==> config.mk <==
export PLATFORM = ihp-sg13g2
export DESIGN_NAME = ssd_display_arbiter
export DESIGN_NICKNAME = d
export VERILOG_FILES = /design/src/rtl/ssd_display_arbiter.sv
export SDC_FILE = /design/constraint.sdc
export NUM_CORES = 1
export LEC_CHECK = 0
export BUFFER_PORTS_ARGS = -buffer_cell sg13g2_buf_2
export CAP_MARGIN = 20
export CORE_UTILIZATION = 45
export CTS_CLUSTER_DIAMETER = 80
export DETAILED_ROUTE_END_ITERATION = 10
export PLACE_DENSITY = 0.79
export SLEW_MARGIN = 10
export SYNTH_ARGS = -nofsm -noshare
export SYNTH_HDL_FRONTEND = slang
export SYNTH_SLANG_ARGS = --single-unit
export TNS_END_PERCENT = 5
==> constraint.sdc <==
create_clock -name clk -period 5.2 [get_ports clk]
set_clock_uncertainty 0.15 [all_clocks]
set_input_delay 1.04 -clock clk [delete_from_list [all_inputs] [get_ports clk]]
set_output_delay 1.04 -clock clk [all_outputs]
set_load 0.005 [all_outputs]
==> src/rtl/ssd_display_arbiter.sv <==
// Round-robin arbiter sharing one 4-digit seven-segment display between NREQ requesters.
// The winning value is latched and held for DWELL cycles before the next arbitration.
module ssd_display_arbiter #(
    parameter int NREQ  = 4,
    parameter int DWELL = 25000000,
    parameter int CW    = $clog2(DWELL + 1)
) (
    input  logic                 clk,
    input  logic                 rst_n,
    input  logic [NREQ-1:0]      req,
    input  logic [16*NREQ-1:0]   req_val,
    output logic [NREQ-1:0]      ack,
    output logic [15:0]          disp_val,
    output logic [2:0]           disp_owner,
    output logic                 disp_valid
);

    typedef enum logic [0:0] {
        ST_IDLE = 1'b0,
        ST_HOLD = 1'b1
    } state_e;

    localparam logic [CW-1:0] RELOAD   = CW'(DWELL - 1);
    localparam logic [2:0]    LAST_RST = 3'(NREQ - 1);

    state_e              state_q, state_d;
    logic [CW-1:0]       cnt_q, cnt_d;
    logic [2:0]          last_q, last_d;
    logic [NREQ-1:0]     ack_q, ack_d;
    logic [15:0]         val_q, val_d;
    logic [2:0]          owner_q, owner_d;
    logic                valid_q, valid_d;

    logic [2*NREQ-1:0]   dbl_s;
    logic [NREQ-1:0]     rot_s;
    logic [3:0]          pos_s;
    logic                found_s;
    logic [2:0]          win_s;
    logic [15:0]         sel_val_s;
    logic [NREQ-1:0]     win_vec_s;
    logic                may_grant_s;

    // Round-robin search: rotate requests so bit 0 is the slot just after the last owner
    always_comb begin
        dbl_s   = {req, req} >> ({1'b0, last_q} + 4'd1);
        rot_s   = dbl_s[NREQ-1:0];
        found_s = 1'b0;
        pos_s   = 4'd0;
        for (int j = 0; j < NREQ; j++) begin
            if (!found_s && rot_s[j]) begin
                found_s = 1'b1;
                pos_s   = {1'b0, last_q} + 4'd1 + 4'(j);
            end else begin
                found_s = found_s;
            end
        end
        if (pos_s >= 4'(NREQ)) begin
            win_s = 3'(pos_s - 4'(NREQ));
        end else begin
            win_s = pos_s[2:0];
        end
    end

    // Winner's value and one-hot grant vector
    always_comb begin
        sel_val_s = 16'h0000;
        win_vec_s = {NREQ{1'b0}};
        for (int i = 0; i < NREQ; i++) begin
            sel_val_s    = sel_val_s | ((win_s == 3'(i)) ? req_val[16*i +: 16] : 16'h0000);
            win_vec_s[i] = (win_s == 3'(i));
        end
    end

    // Next-state logic: grant when idle or dwell expired, otherwise count the dwell down
    always_comb begin
        state_d     = state_q;
        cnt_d       = cnt_q;
        last_d      = last_q;
        ack_d       = {NREQ{1'b0}};
        val_d       = val_q;
        owner_d     = owner_q;
        valid_d     = valid_q;
        may_grant_s = (state_q == ST_IDLE) || (cnt_q == {CW{1'b0}});
        if (may_grant_s && found_s) begin
            state_d = ST_HOLD;
            cnt_d   = RELOAD;
            last_d  = win_s;
            ack_d   = win_vec_s;
            val_d   = sel_val_s;
            owner_d = win_s;
            valid_d = 1'b1;
        end else if (may_grant_s) begin
            state_d = ST_IDLE;
        end else begin
            cnt_d = cnt_q - CW'(1);
        end
    end

    // State and output registers
    always_ff @(posedge clk or negedge rst_n) begin
        if (!rst_n) begin
            state_q <= ST_IDLE;
            cnt_q   <= {CW{1'b0}};
            last_q  <= LAST_RST;
            ack_q   <= {NREQ{1'b0}};
            val_q   <= 16'h0000;
            owner_q <= 3'd0;
            valid_q <= 1'b0;
        end else begin
            state_q <= state_d;
            cnt_q   <= cnt_d;
            last_q  <= last_d;
            ack_q   <= ack_d;
            val_q   <= val_d;
            owner_q <= owner_d;
            valid_q <= valid_d;
        end
    end

    assign ack        = ack_q;
    assign disp_val   = val_q;
    assign disp_owner = owner_q;
    assign disp_valid = valid_q;

endmodule
## After elaboration in Yosys (flattened, before gate mapping)

Index checks and enable logic that the tools add are counted.

| storage, ports and cells | value |
|---|---|
| register bits after elaboration | 53 |
| input bits | 70 |
| output and inout port bits | 24 |
| logic and storage cells | 52 |

| operators by class | value |
|---|---|
| add/subtract/negate cells | 6 |
| magnitude comparators | 1 |
| equal/unequal tests | 4 |
| shifts and indexed selects | 1 |
| multiplexer cells | 18 |
| bitwise operators | 4 |
| reduce and logical (&&, ||, !) cells | 11 |

Operator list:

| cell | count |
|---|---|
| 2-to-1 mux 16 bit | 4 |
| 2-to-1 mux 25 bit | 2 |
| OR 16 bit | 3 |
| zero test 25 bit | 1 |
| subtractor 25 x 1 -> 25 bit, second input constant | 1 |
| 2-to-1 mux 4 bit | 5 |
| adder 4 x 2 -> 4 bit, second input constant | 2 |
| >> shifter 8 x 4 -> 4 bit | 1 |
| == test 3 x 2 -> 1 bit, second input constant | 2 |
| 2-to-1 mux 1 bit | 6 |
| adder 3 x 1 -> 4 bit, second input constant | 1 |
| adder 4 x 1 -> 4 bit, second input constant | 1 |
| >= comparator 4 x 3 -> 1 bit, second input constant | 1 |
| logical AND 1 bit | 4 |
| == test 3 x 1 -> 1 bit, second input constant | 1 |
| zero test 1 bit | 3 |
| zero test 3 bit | 1 |
| 2-to-1 mux 3 bit | 1 |
| subtractor 3 bit, second input constant | 1 |
| inequality test 2 x 1 -> 1 bit, second input constant | 1 |
| nonzero test 2 bit | 1 |
| logical OR 1 bit | 1 |
| NOT 1 bit | 1 |

## Logic depth before layout (Yosys ltp)

Gate-level depths: netlist of the first run.

| depth | value |
|---|---|
| depth in word-level cells | 19 |
| mapped depth | 9 |
| gate-level depth less buffers | 7 |

## Worst setup path after synthesis of the first run

Ideal clock, no wire load.

| timing | value |
|---|---|
| kind | input -> register |
| start point | input req[3] |
| end point | register val_q[0] (netlist: disp_val[0]) |
| library setup time | 0.123 ns |
| arrival time | 2.098 ns |
| required time | 4.927 ns |
| path slack | 2.829 ns |
| cell stages on the path | 7 |
| path buffers | 1 |
| cells stage by stage | nor2b_1 > a21o_1 > a22oi_1 > o21ai_1 > buf_1 > mux4_1 > mux2_2 |

| between the ends | value |
|---|---|
| word-level cells in the longest chain between the ends | 18 |
| elaborated cells on any way between the ends | 30 |

Ends and longest elaborated chain:

| item | RTL line | source |
|---|---|---|
| start: declaration | 10 | `input logic [NREQ-1:0] req,` |
| >> shifter 8 x 4 -> 4 bit (*) | 45 | `dbl_s = {req, req} >> ({1'b0, last_q} + 4'd1);` |
| 2-to-1 mux 1 bit | 50 | `if (!found_s && rot_s[j]) begin` |
| zero test 1 bit | 50 |  |
| logical AND 1 bit | 50 |  |
| 2-to-1 mux 1 bit | 50 |  |
| zero test 1 bit | 50 |  |
| logical AND 1 bit | 50 |  |
| 2-to-1 mux 1 bit | 50 |  |
| zero test 1 bit | 50 |  |
| logical AND 1 bit | 50 |  |
| 2-to-1 mux 4 bit | 50 |  |
| >= comparator 4 x 3 -> 1 bit / subtractor 3 bit (equally long branches) | 57, 58 |  |
| 2-to-1 mux 3 bit | 57 | `if (pos_s >= 4'(NREQ)) begin` |
| == test 3 x 1 -> 1 bit / zero test 3 bit (equally long branches) | 69 | `sel_val_s = sel_val_s \| ((win_s == 3'(i)) ? req_val[16*i +: 16] : 16'h0000);` |
| 2-to-1 mux 16 bit | 69 |  |
| OR 16 bit (3 in series) | 69 |  |
| end signal: assignment | 114 | `val_q <= val_d;` |
| end: declaration | 30 | `logic [15:0] val_q, val_d;` |

Mark *: on every way between the ends. The rest lies on a longest branch, timed or not.
A chain may end at the register's enable or synchronous reset.

## Worst setup path in the final report of the first run

| timing | value |
|---|---|
| start point | input req[1] |
| end point | register val_q[0] (netlist: disp_val[0]) |

The elaborated chain is that of the path after synthesis.

==> results of run 1 <==
power breakdown:
part / internal (mW) / total, mW / switching, mW
logic: 0.0898 / 0.150 / 0.0599
registers: 0.580 / 0.604 / 0.0244
clock network: 0.0667 / 0.153 / 0.0863
total: 0.736 / 0.907 / 0.171
final cells by class:
class | count | area, um^2 | area share
sequential | 51 | 2500 | 0.413
inverter | 16 | 88.9 | 0.0147
timing repair buffer | 111 | 973 | 0.161
multi-input combinational | 174 | 2330 | 0.385
clock buffer | 9 | 131 | 0.0216
tie | 1 | 7.26 | 0.00120
clock inverter | 5 | 27.2 | 0.00450
sequential cells by signal, indices dropped and copies added, names as in the netlist:
| register | cells |
|---|---|
| disp_valid | 1 |
| last_q | 2 |
| state_q | 1 |
| cnt_q | 25 |
| ack | 4 |
| disp_owner | 2 |
| disp_val | 16 |
logic make-up after synthesis:
logic type             share of synthesized area
AND/OR/NAND/NOR                            0.147
AO/OA/AOI/OAI                              0.112
flip-flops                                 0.488
multiplexers                               0.193
buffers and inverters                     0.0560
XOR/XNOR                                 0.00284
other                                    0.00142
placed cells by master (no fill, tap or decap), types with 4 or more instances in the layout:
cell type,netlist,layout
buf_1,8,19
buf_2,2,92
inv_1,15,20
nor2b_1,7,7
o21ai_1,22,22
mux2_1,12,12
a21o_1,11,11
buf_4,2,9
a22oi_1,12,12
nor2_1,18,18
or2_1,6,6
mux2_2,8,8
mux4_1,16,16
a21oi_1,10,10
nor3_1,12,12
nand3_1,4,4
nand2b_1,4,4
nand2_1,9,9
dfrbpq_1,51,51
through the flow:
step / hold slack (ns) / utilization / power, mW / setup WS [ns]
after floorplan: 0.110 / - / 0.705 / 2.83
after global placement: 0.126 / 0.544 / 0.755 / 2.48
after detailed placement: 0.131 / 0.544 / 0.761 / 2.43
after CTS: 0.144 / 0.559 / 0.912 / 2.68
after global routing: 0.177 / 0.559 / 0.944 / 2.61
final: 0.141 / 0.559 / 0.907 / 2.67
final timing paths:
check	from	to	depth (start not counted)
max reg2reg	cnt_q[0]	ack[2]	7
min	cnt_q[11]	cnt_q[11]	1
max	req[1]	disp_val[0]	7
max in group asynchronous	rst_n	disp_val[7]	4
min reg2reg	cnt_q[11]	cnt_q[11]	1
min in group asynchronous	rst_n	cnt_q[6]	1
per-layer routing:
| layer | vias up | wire length, um |
|---|---|---|
| Metal3 | 53 | 3870 |
| Metal1 | 1199 | - |
| Metal2 | 1062 | 6030 |
| Metal5 | - | 0 |
| Metal4 | 0 | 403 |
==> results.py, run 1 <==
metrics = {
    "logic_synthesis": {
        "ys.flop_type": "dfrbpq_1",
        "syn_area_per_cell_um2": 19.9,
        "post-synth-top-count-cell": "dfrbpq_1",
        "ys_seq_area_frac": 0.488,
        "ys_ff_latch": 51,
        "netlist_instances": 257,
        "synth_area_leaders": "dfrbpq_1, mux4_1, mux2_1",
        "synth_area_um2": 5120,
        "yosys-top-cells-count": "dfrbpq_1, o21ai_1, nor2_1",
        "synth-warning-count": 1,
        "synth_top_area_frac": 0.488,
        "synth_cell_types": 36,
        "syn-num-nets": 327,
        "yosysTopAreaCell": "dfrbpq_1",
    },
    "clocking": {
        "postCtsSetupRepairBufs": 0,
        "cts_tree": "built",
        "cts_root_buf": "buf_4",
        "htree_num_levels": 3,
        "clk_path_buf_depth": 2,
        "clk_pin_slew_worst_paths_ns": 0.05,
        "clock_sinks": 51,
        "cts_hold_buffers": 0,
        "cts_buffers": 9,
        "cts.repair.resized": 0,
        "clk_latency_ns": 0.23,
    },
    "sta": {
        "rsz0062_at_grt": "false",
        "fin_tns_setup_ns": 0,
        "final_hold_viol_count": 0,
        "drv_fanout": 0,
        "fmax_mhz": 395,
        "slew_headroom": 0.790,
        "setup_viol": 0,
        "worstMarginPinSlew_ns": 0.527,
        "min_period_over_period": 0.487,
        "slew_viol_final": 0,
        "fin_crit_ns": 2.53,
    },
    "grt": {
        "grt_pass1_vias": 2410,
        "antenna_found_initial": 0,
        "grt.total_usage": 0.0704,
        "grt_max_degree": 9,
        "top_usage_layer": "Metal2",
        "use_metal2": 0.194,
        "use_metal3": 0.0957,
        "metal4_usage": 0.00395,
        "overflow": 0,
        "grt_pass1_wl_mm": 15.9,
    },
    "setup_path": {
        "r2r_slack_ns": 2.95,
        "critical_path.cell_chain": "buf_2 > nor2b_1 > a21oi_1 > o21ai_1 > buf_1 > mux4_1 > mux2_2",
        "critical_path.top_delay_family": "compound AO/OA/AOI/OAI gates",
        "cp_slowest_stage_delay_ns": 0.42,
        "cp.required_ns": 5.17,
        "cp_num_buf_inv": 2,
        "startpoint_type": "input port",
        "worst_path_max_delay_cell": "o21ai_1",
        "cp.arrival_ns": 2.50,
        "crit_path_end_kind": "flip-flop",
        "worstSetupPathType": "input port to flip-flop",
        "crit_fanout": 8,
    },
    "detailed_routing": {
        "avgViaCountPerCell": 6.31,
        "wire_per_inst_um": 28.1,
        "drt-initial-drc-count": 115,
        "routed_wl_mm": 10.3,
        "route.detailed.drc": 0,
        "first_pass_iters": 4,
        "drt.antenna.violating_nets": 0,
        "vias": 2314,
    },
    "final_layout": {
        "diodes": 0,
        "design_area_um2": 6050,
        "fillers": 579,
        "final_cells": 367,
        "area_growth_pct": 18.2,
        "drive_above_1_share": 0.313,
        "nNetsFinal": 434,
    },
    "placed_design": {
        "gp_congestion": 0.580,
        "place_area_um2": 5890,
        "dp.cells": 353,
        "hpwl_mm": 8.45,
        "portBuffers": 92,
    },
    "status": {
        "run_status": "finished, final reports clean",
    },
    "die": {
        "tapCellCount": 0,
        "rows": 27,
        "ios": 94,
        "die_w_um": 142,
        "core_area_um2": 10800,
        "dieArea_um2": 20100,
        "die_h_um": 142,
        "start_util": 0.473,
    },
    "pwr": {
        "cellLeakagePower_nw": 335,
        "vdd_drop_max_uv": 1460,
        "powerDensity_nw_per_um2": 150,
    },
    "worst_hold_path": {
        "hold_class": "flip-flop to flip-flop",
    },
    "run": {
        "max_cap_viol_count": 0,
    },
}
Power figures use the tool's default switching activity.
==> inputs of run 2 (changes only) <==
Settings changed: PLACE_DENSITY 0.79 to 0.82.
Clock period 5.2 ns to 2.2 ns, I/O delays scaled along.
==> results.py, run 2 (synthesis results as in run 1) <==
metrics = {
    "pwr": {
        "combinationalPowerShare": 0.169,
        "cellInternalPower_mw": 1.75,
        "cellLeakagePower_nw": 334,
        "p_sw_frac": 0.190,
        "powerDensity_nw_per_um2": 352,
        "seqPwrFrac": 0.660,
        "vdd_drop_max_uv": 3960,
        "clkPwrFrac": 0.170,
        "netSwitchingPower_mw": 0.411,
    },
    "final_layout": {
        "regMostFlops": "cnt_q",
        "area_growth_pct": 19.8,
        "largest_register_ffs": 25,
        "nNetsFinal": 440,
        "final_cell_mix": "buf_2, dfrbpq_1, o21ai_1",
        "multi_input_area_um2": 2330,
        "diodes": 0,
        "finish.utilization": 0.567,
        "final_common_cell": "buf_2",
        "fillers": 572,
        "drive_above_1_share": 0.322,
        "seq_area_um2": 2500,
    },
    "sta": {
        "fmax_mhz": 511,
        "setup_viol": 0,
        "min_period_over_period": 0.890,
        "drv_fanout": 0,
        "worstMarginPinSlew_ns": 0.572,
        "slew_headroom": 0.772,
        "final_hold_viol_count": 0,
        "rsz0062_at_grt": "false",
        "fin_tns_setup_ns": 0,
        "finalWorstSetupSlack_ns": 0.242,
        "fin_crit_ns": 1.96,
        "slew_viol_final": 0,
    },
    "grt": {
        "overflow": 0,
        "grt_pass1_wl_mm": 16.1,
        "grt_pass1_vias": 2332,
        "antenna_found_initial": 0,
        "grt.total_usage": 0.0720,
        "grt_max_degree": 9,
    },
    "die": {
        "start_util": 0.473,
        "die_h_um": 142,
        "ios": 94,
        "tapCellCount": 0,
        "core_area_um2": 10800,
        "die_w_um": 142,
        "rows": 27,
        "dieArea_um2": 20100,
    },
    "worst_hold_path": {
        "hold_class": "flip-flop to flip-flop",
    },
    "detailed_routing": {
        "metal4_length_um": 183,
        "wl_metal3_mm": 3.94,
        "maxUsedRoutingLayer": "Metal4",
        "vias": 2340,
        "drt-initial-drc-count": 191,
        "wl_metal2_mm": 6.53,
        "wire_per_inst_um": 28.6,
        "avgViaCountPerCell": 6.27,
        "first_pass_iters": 4,
        "routed_wl_mm": 10.7,
        "drt.antenna.violating_nets": 0,
        "route.detailed.drc": 0,
    },
    "run": {
        "max_cap_viol_count": 0,
    },
    "setup_path": {
        "worstSetupPathType": "flip-flop to flip-flop",
        "startpoint_type": "flip-flop",
        "cp.arrival_ns": 1.91,
        "crit_fanout": 8,
        "crit_path_end_kind": "flip-flop",
        "r2r_slack_ns": 0.24,
        "cp.required_ns": 2.15,
    },
    "clocking": {
        "clk_latency_ns": 0.23,
        "postCtsSetupRepairBufs": 0,
        "htree_num_levels": 3,
        "cts_buffers": 9,
        "clk_pin_slew_worst_paths_ns": 0.05,
        "cts_root_buf": "buf_4",
        "cts.repair.resized": 0,
        "clock_sinks": 51,
        "cts_hold_buffers": 0,
        "cts_tree": "built",
        "clk_path_buf_depth": 2,
    },
    "status": {
        "run_status": "finished, final reports clean",
    },
    "placed_design": {
        "gp_congestion": 0.583,
        "dp_slack_ns": 0.189,
        "hpwl_mm": 8.58,
        "portBuffers": 92,
    },
}
[run 2: stage by stage]
| stage | cells | power (mW) | area [um^2] | hold slack (ns) |
|---|---|---|---|---|
| floorplan | 257 | 1.67 | 5120 | 0.110 |
| global placement | 359 | 1.79 | 5980 | 0.132 |
| detailed placement | 359 | 1.81 | 5980 | 0.136 |
| CTS | 373 | 2.17 | 6130 | 0.150 |
| global route | 373 | 2.24 | 6130 | 0.167 |
| finish | 373 | 2.16 | 6130 | 0.145 |
[run 2: path summary, 6_finish.rpt]
kind                               start  cells after the start            end
max                             cnt_q[0]                      7         ack[2]
min                        disp_owner[1]                      2  disp_owner[1]
max reg2reg                     cnt_q[0]                      7         ack[2]
min reg2reg                disp_owner[1]                      2  disp_owner[1]
max in group asynchronous          rst_n                      3    disp_val[8]
min in group asynchronous          rst_n                      1       cnt_q[2]
[run 2: worst max-delay path: stages (launching register included)]
cell	delay, ns
dfrbpq_1	0.23
or4_1	0.31
nor3_2	0.17
nand4_1	0.16
a22oi_1	0.37
buf_1	0.22
nand2b_1	0.13
nor2_1	0.09
[run 2: final cells by class]
cell class | instances | share of cell area
clock buffer | 9 | 0.0213
clock inverter | 5 | 0.00444
multi-input combinational | 174 | 0.379
tie | 1 | 0.00118
timing repair buffer | 117 | 0.172
inverter | 16 | 0.0145
sequential | 51 | 0.407
[run 2: power by group through the flow]
stage                     clock [mW]  combinational, mW  sequential [mW]
final                          0.368              0.365             1.43
after global routing           0.409              0.400             1.43
after CTS                      0.377              0.367             1.43
after detailed placement           0              0.366             1.44
after global placement             0              0.354             1.44
after floorplan                    0              0.237             1.43
[run 2: per-layer routing]
layer   GRT usage  vias to the layer above
Metal1          -                     1221
Metal2      0.205                     1083
Metal3     0.0962                       36
Metal4          0                        0
Metal5          0                        -
==> inputs of run 3 (changes only) <==
Settings changed: CELL_PAD_IN_SITES_DETAIL_PLACEMENT from default to 1, CELL_PAD_IN_SITES_GLOBAL_PLACEMENT from default to 2, CORE_UTILIZATION 45 to 32, PLACE_DENSITY 0.82 to 0.86.
==> results.py, run 3 (synthesis results as in run 1) <==
metrics = {
    "grt": {
        "grt_max_degree": 9,
        "grt_pass1_vias": 2608,
        "grt.total_usage": 0.0597,
        "antenna_found_initial": 0,
        "grt_pass1_wl_mm": 17.6,
        "overflow": 0,
    },
    "sta": {
        "drv_fanout": 0,
        "fin_tns_setup_ns": 0,
        "slew_viol_final": 0,
        "worstMarginPinSlew_ns": 0.306,
        "fmax_mhz": 535,
        "setup_viol": 0,
        "slew_headroom": 0.878,
        "min_period_over_period": 0.850,
        "fin_crit_ns": 1.87,
        "final_hold_viol_count": 0,
        "rsz0062_at_grt": "false",
        "finalWorstSetupSlack_ns": 0.330,
    },
    "clocking": {
        "clk_pin_slew_worst_paths_ns": 0.05,
        "htree_num_levels": 3,
        "clk_latency_ns": 0.24,
        "clk_path_buf_depth": 2,
        "cts_hold_buffers": 0,
        "cts.repair.resized": 0,
        "postCtsSetupRepairBufs": 0,
        "clock_sinks": 51,
        "cts_root_buf": "buf_4",
        "cts_tree": "built",
        "cts_buffers": 9,
    },
    "final_layout": {
        "drive_above_1_share": 0.327,
        "final_cells": 373,
        "area_growth_pct": 20.2,
        "final_cell_mix": "buf_2, dfrbpq_1, o21ai_1",
        "design_area_um2": 6150,
        "nNetsFinal": 440,
        "diodes": 0,
        "finish.utilization": 0.392,
        "fillers": 1086,
        "largest_register_ffs": 25,
        "regMostFlops": "cnt_q",
        "final_common_cell": "buf_2",
    },
    "worst_hold_path": {
        "hold_class": "flip-flop to flip-flop",
        "hp-start": "cnt_q[3]",
    },
    "setup_path": {
        "crit_fanout": 8,
        "startpoint": "cnt_q[0]",
        "timing.rr.start": "cnt_q[0]",
        "cp.required_ns": 2.17,
        "cp.arrival_ns": 1.84,
        "worstSetupPathType": "flip-flop to flip-flop",
        "crit_path_end_kind": "flip-flop",
        "startpoint_type": "flip-flop",
    },
    "placed_design": {
        "dp.cells": 359,
        "place_area_um2": 5990,
        "portBuffers": 92,
        "hpwl_mm": 9.11,
        "dp_slack_ns": 0.227,
        "gp_congestion": 0.608,
    },
    "die": {
        "dieArea_um2": 26100,
        "rows": 33,
        "ios": 94,
        "start_util": 0.326,
        "core_area_um2": 15700,
        "die_h_um": 161,
        "tapCellCount": 0,
        "die_w_um": 161,
    },
    "detailed_routing": {
        "metal4_length_um": 128,
        "routed_wl_mm": 11.2,
        "drt-initial-drc-count": 107,
        "first_pass_iters": 4,
        "drt.antenna.violating_nets": 0,
        "vias": 2281,
        "route.detailed.drc": 0,
        "wire_per_inst_um": 29.9,
        "avgViaCountPerCell": 6.12,
        "wl_metal2_mm": 5.15,
        "wl_metal3_mm": 5.87,
    },
    "run": {
        "max_cap_viol_count": 0,
    },
    "pwr": {
        "powerDensity_nw_per_um2": 351,
        "vdd_drop_max_uv": 2590,
        "cellLeakagePower_nw": 596,
    },
    "status": {
        "run_status": "finished, final reports clean",
    },
}
run 3: cell count changes in the layout (fill, tap and decap cells not counted):
cell / delta
buf_1: -2
buf_2: +1
buf_8: +1
run 3: stage by stage:
| step | power, mW | hold WS (ns) |
|---|---|---|
| after floorplan | 1.67 | 0.110 |
| after global placement | 1.80 | 0.127 |
| after detailed placement | 1.81 | 0.138 |
| after CTS | 2.18 | 0.155 |
| after global routing | 2.26 | 0.184 |
| final | 2.16 | 0.151 |
run 3: final timing paths:
kind / to / slack, ns / cells after the start
worst max-delay path: disp_owner[0] / 0.33 / 7
worst min-delay path: cnt_q[3] / 0.15 / 2
worst max register to register: disp_owner[0] / 0.33 / 7
worst min register to register: cnt_q[3] / 0.15 / 2
max in group asynchronous: cnt_q[15] / 1.06 / 3
min in group asynchronous: cnt_q[10] / 0.29 / 1
run 3: cell type report:
| cell class | instances | area (um^2) | area share |
|---|---|---|---|
| repair buffers | 117 | 1070 | 0.174 |
| clock inverters | 5 | 27.2 | 0.00442 |
| tie cells | 1 | 7.26 | 0.00118 |
| inverters | 16 | 88.9 | 0.0145 |
| flip-flops and latches | 51 | 2500 | 0.406 |
| multi-input cells | 174 | 2330 | 0.378 |
| clock buffers | 9 | 131 | 0.0212 |
run 3: critical path, cell delays in order (launching register included):
cell      delay (ns)
dfrbpq_1        0.23
or4_1           0.31
nor3_2          0.17
nand4_1         0.18
a22oi_1         0.23
buf_8           0.14
buf_2           0.14
mux2_2          0.20
run 3: per-layer routing:
| layer | vias to the layer above | global-route usage | part of all wire |
|---|---|---|---|
| Metal4 | 0 | 0 | 0.011 |
| Metal5 | - | 0 | 0 |
| Metal2 | 1030 | 0.133 | 0.46 |
| Metal3 | 33 | 0.108 | 0.53 |
| Metal1 | 1218 | - | - |
run 3: report_power, final:
| part | internal [mW] | switching (mW) | total [mW] |
|---|---|---|---|
| Clock | 0.158 | 0.209 | 0.368 |
| Combinational | 0.220 | 0.146 | 0.367 |
| Sequential | 1.37 | 0.0579 | 1.43 |
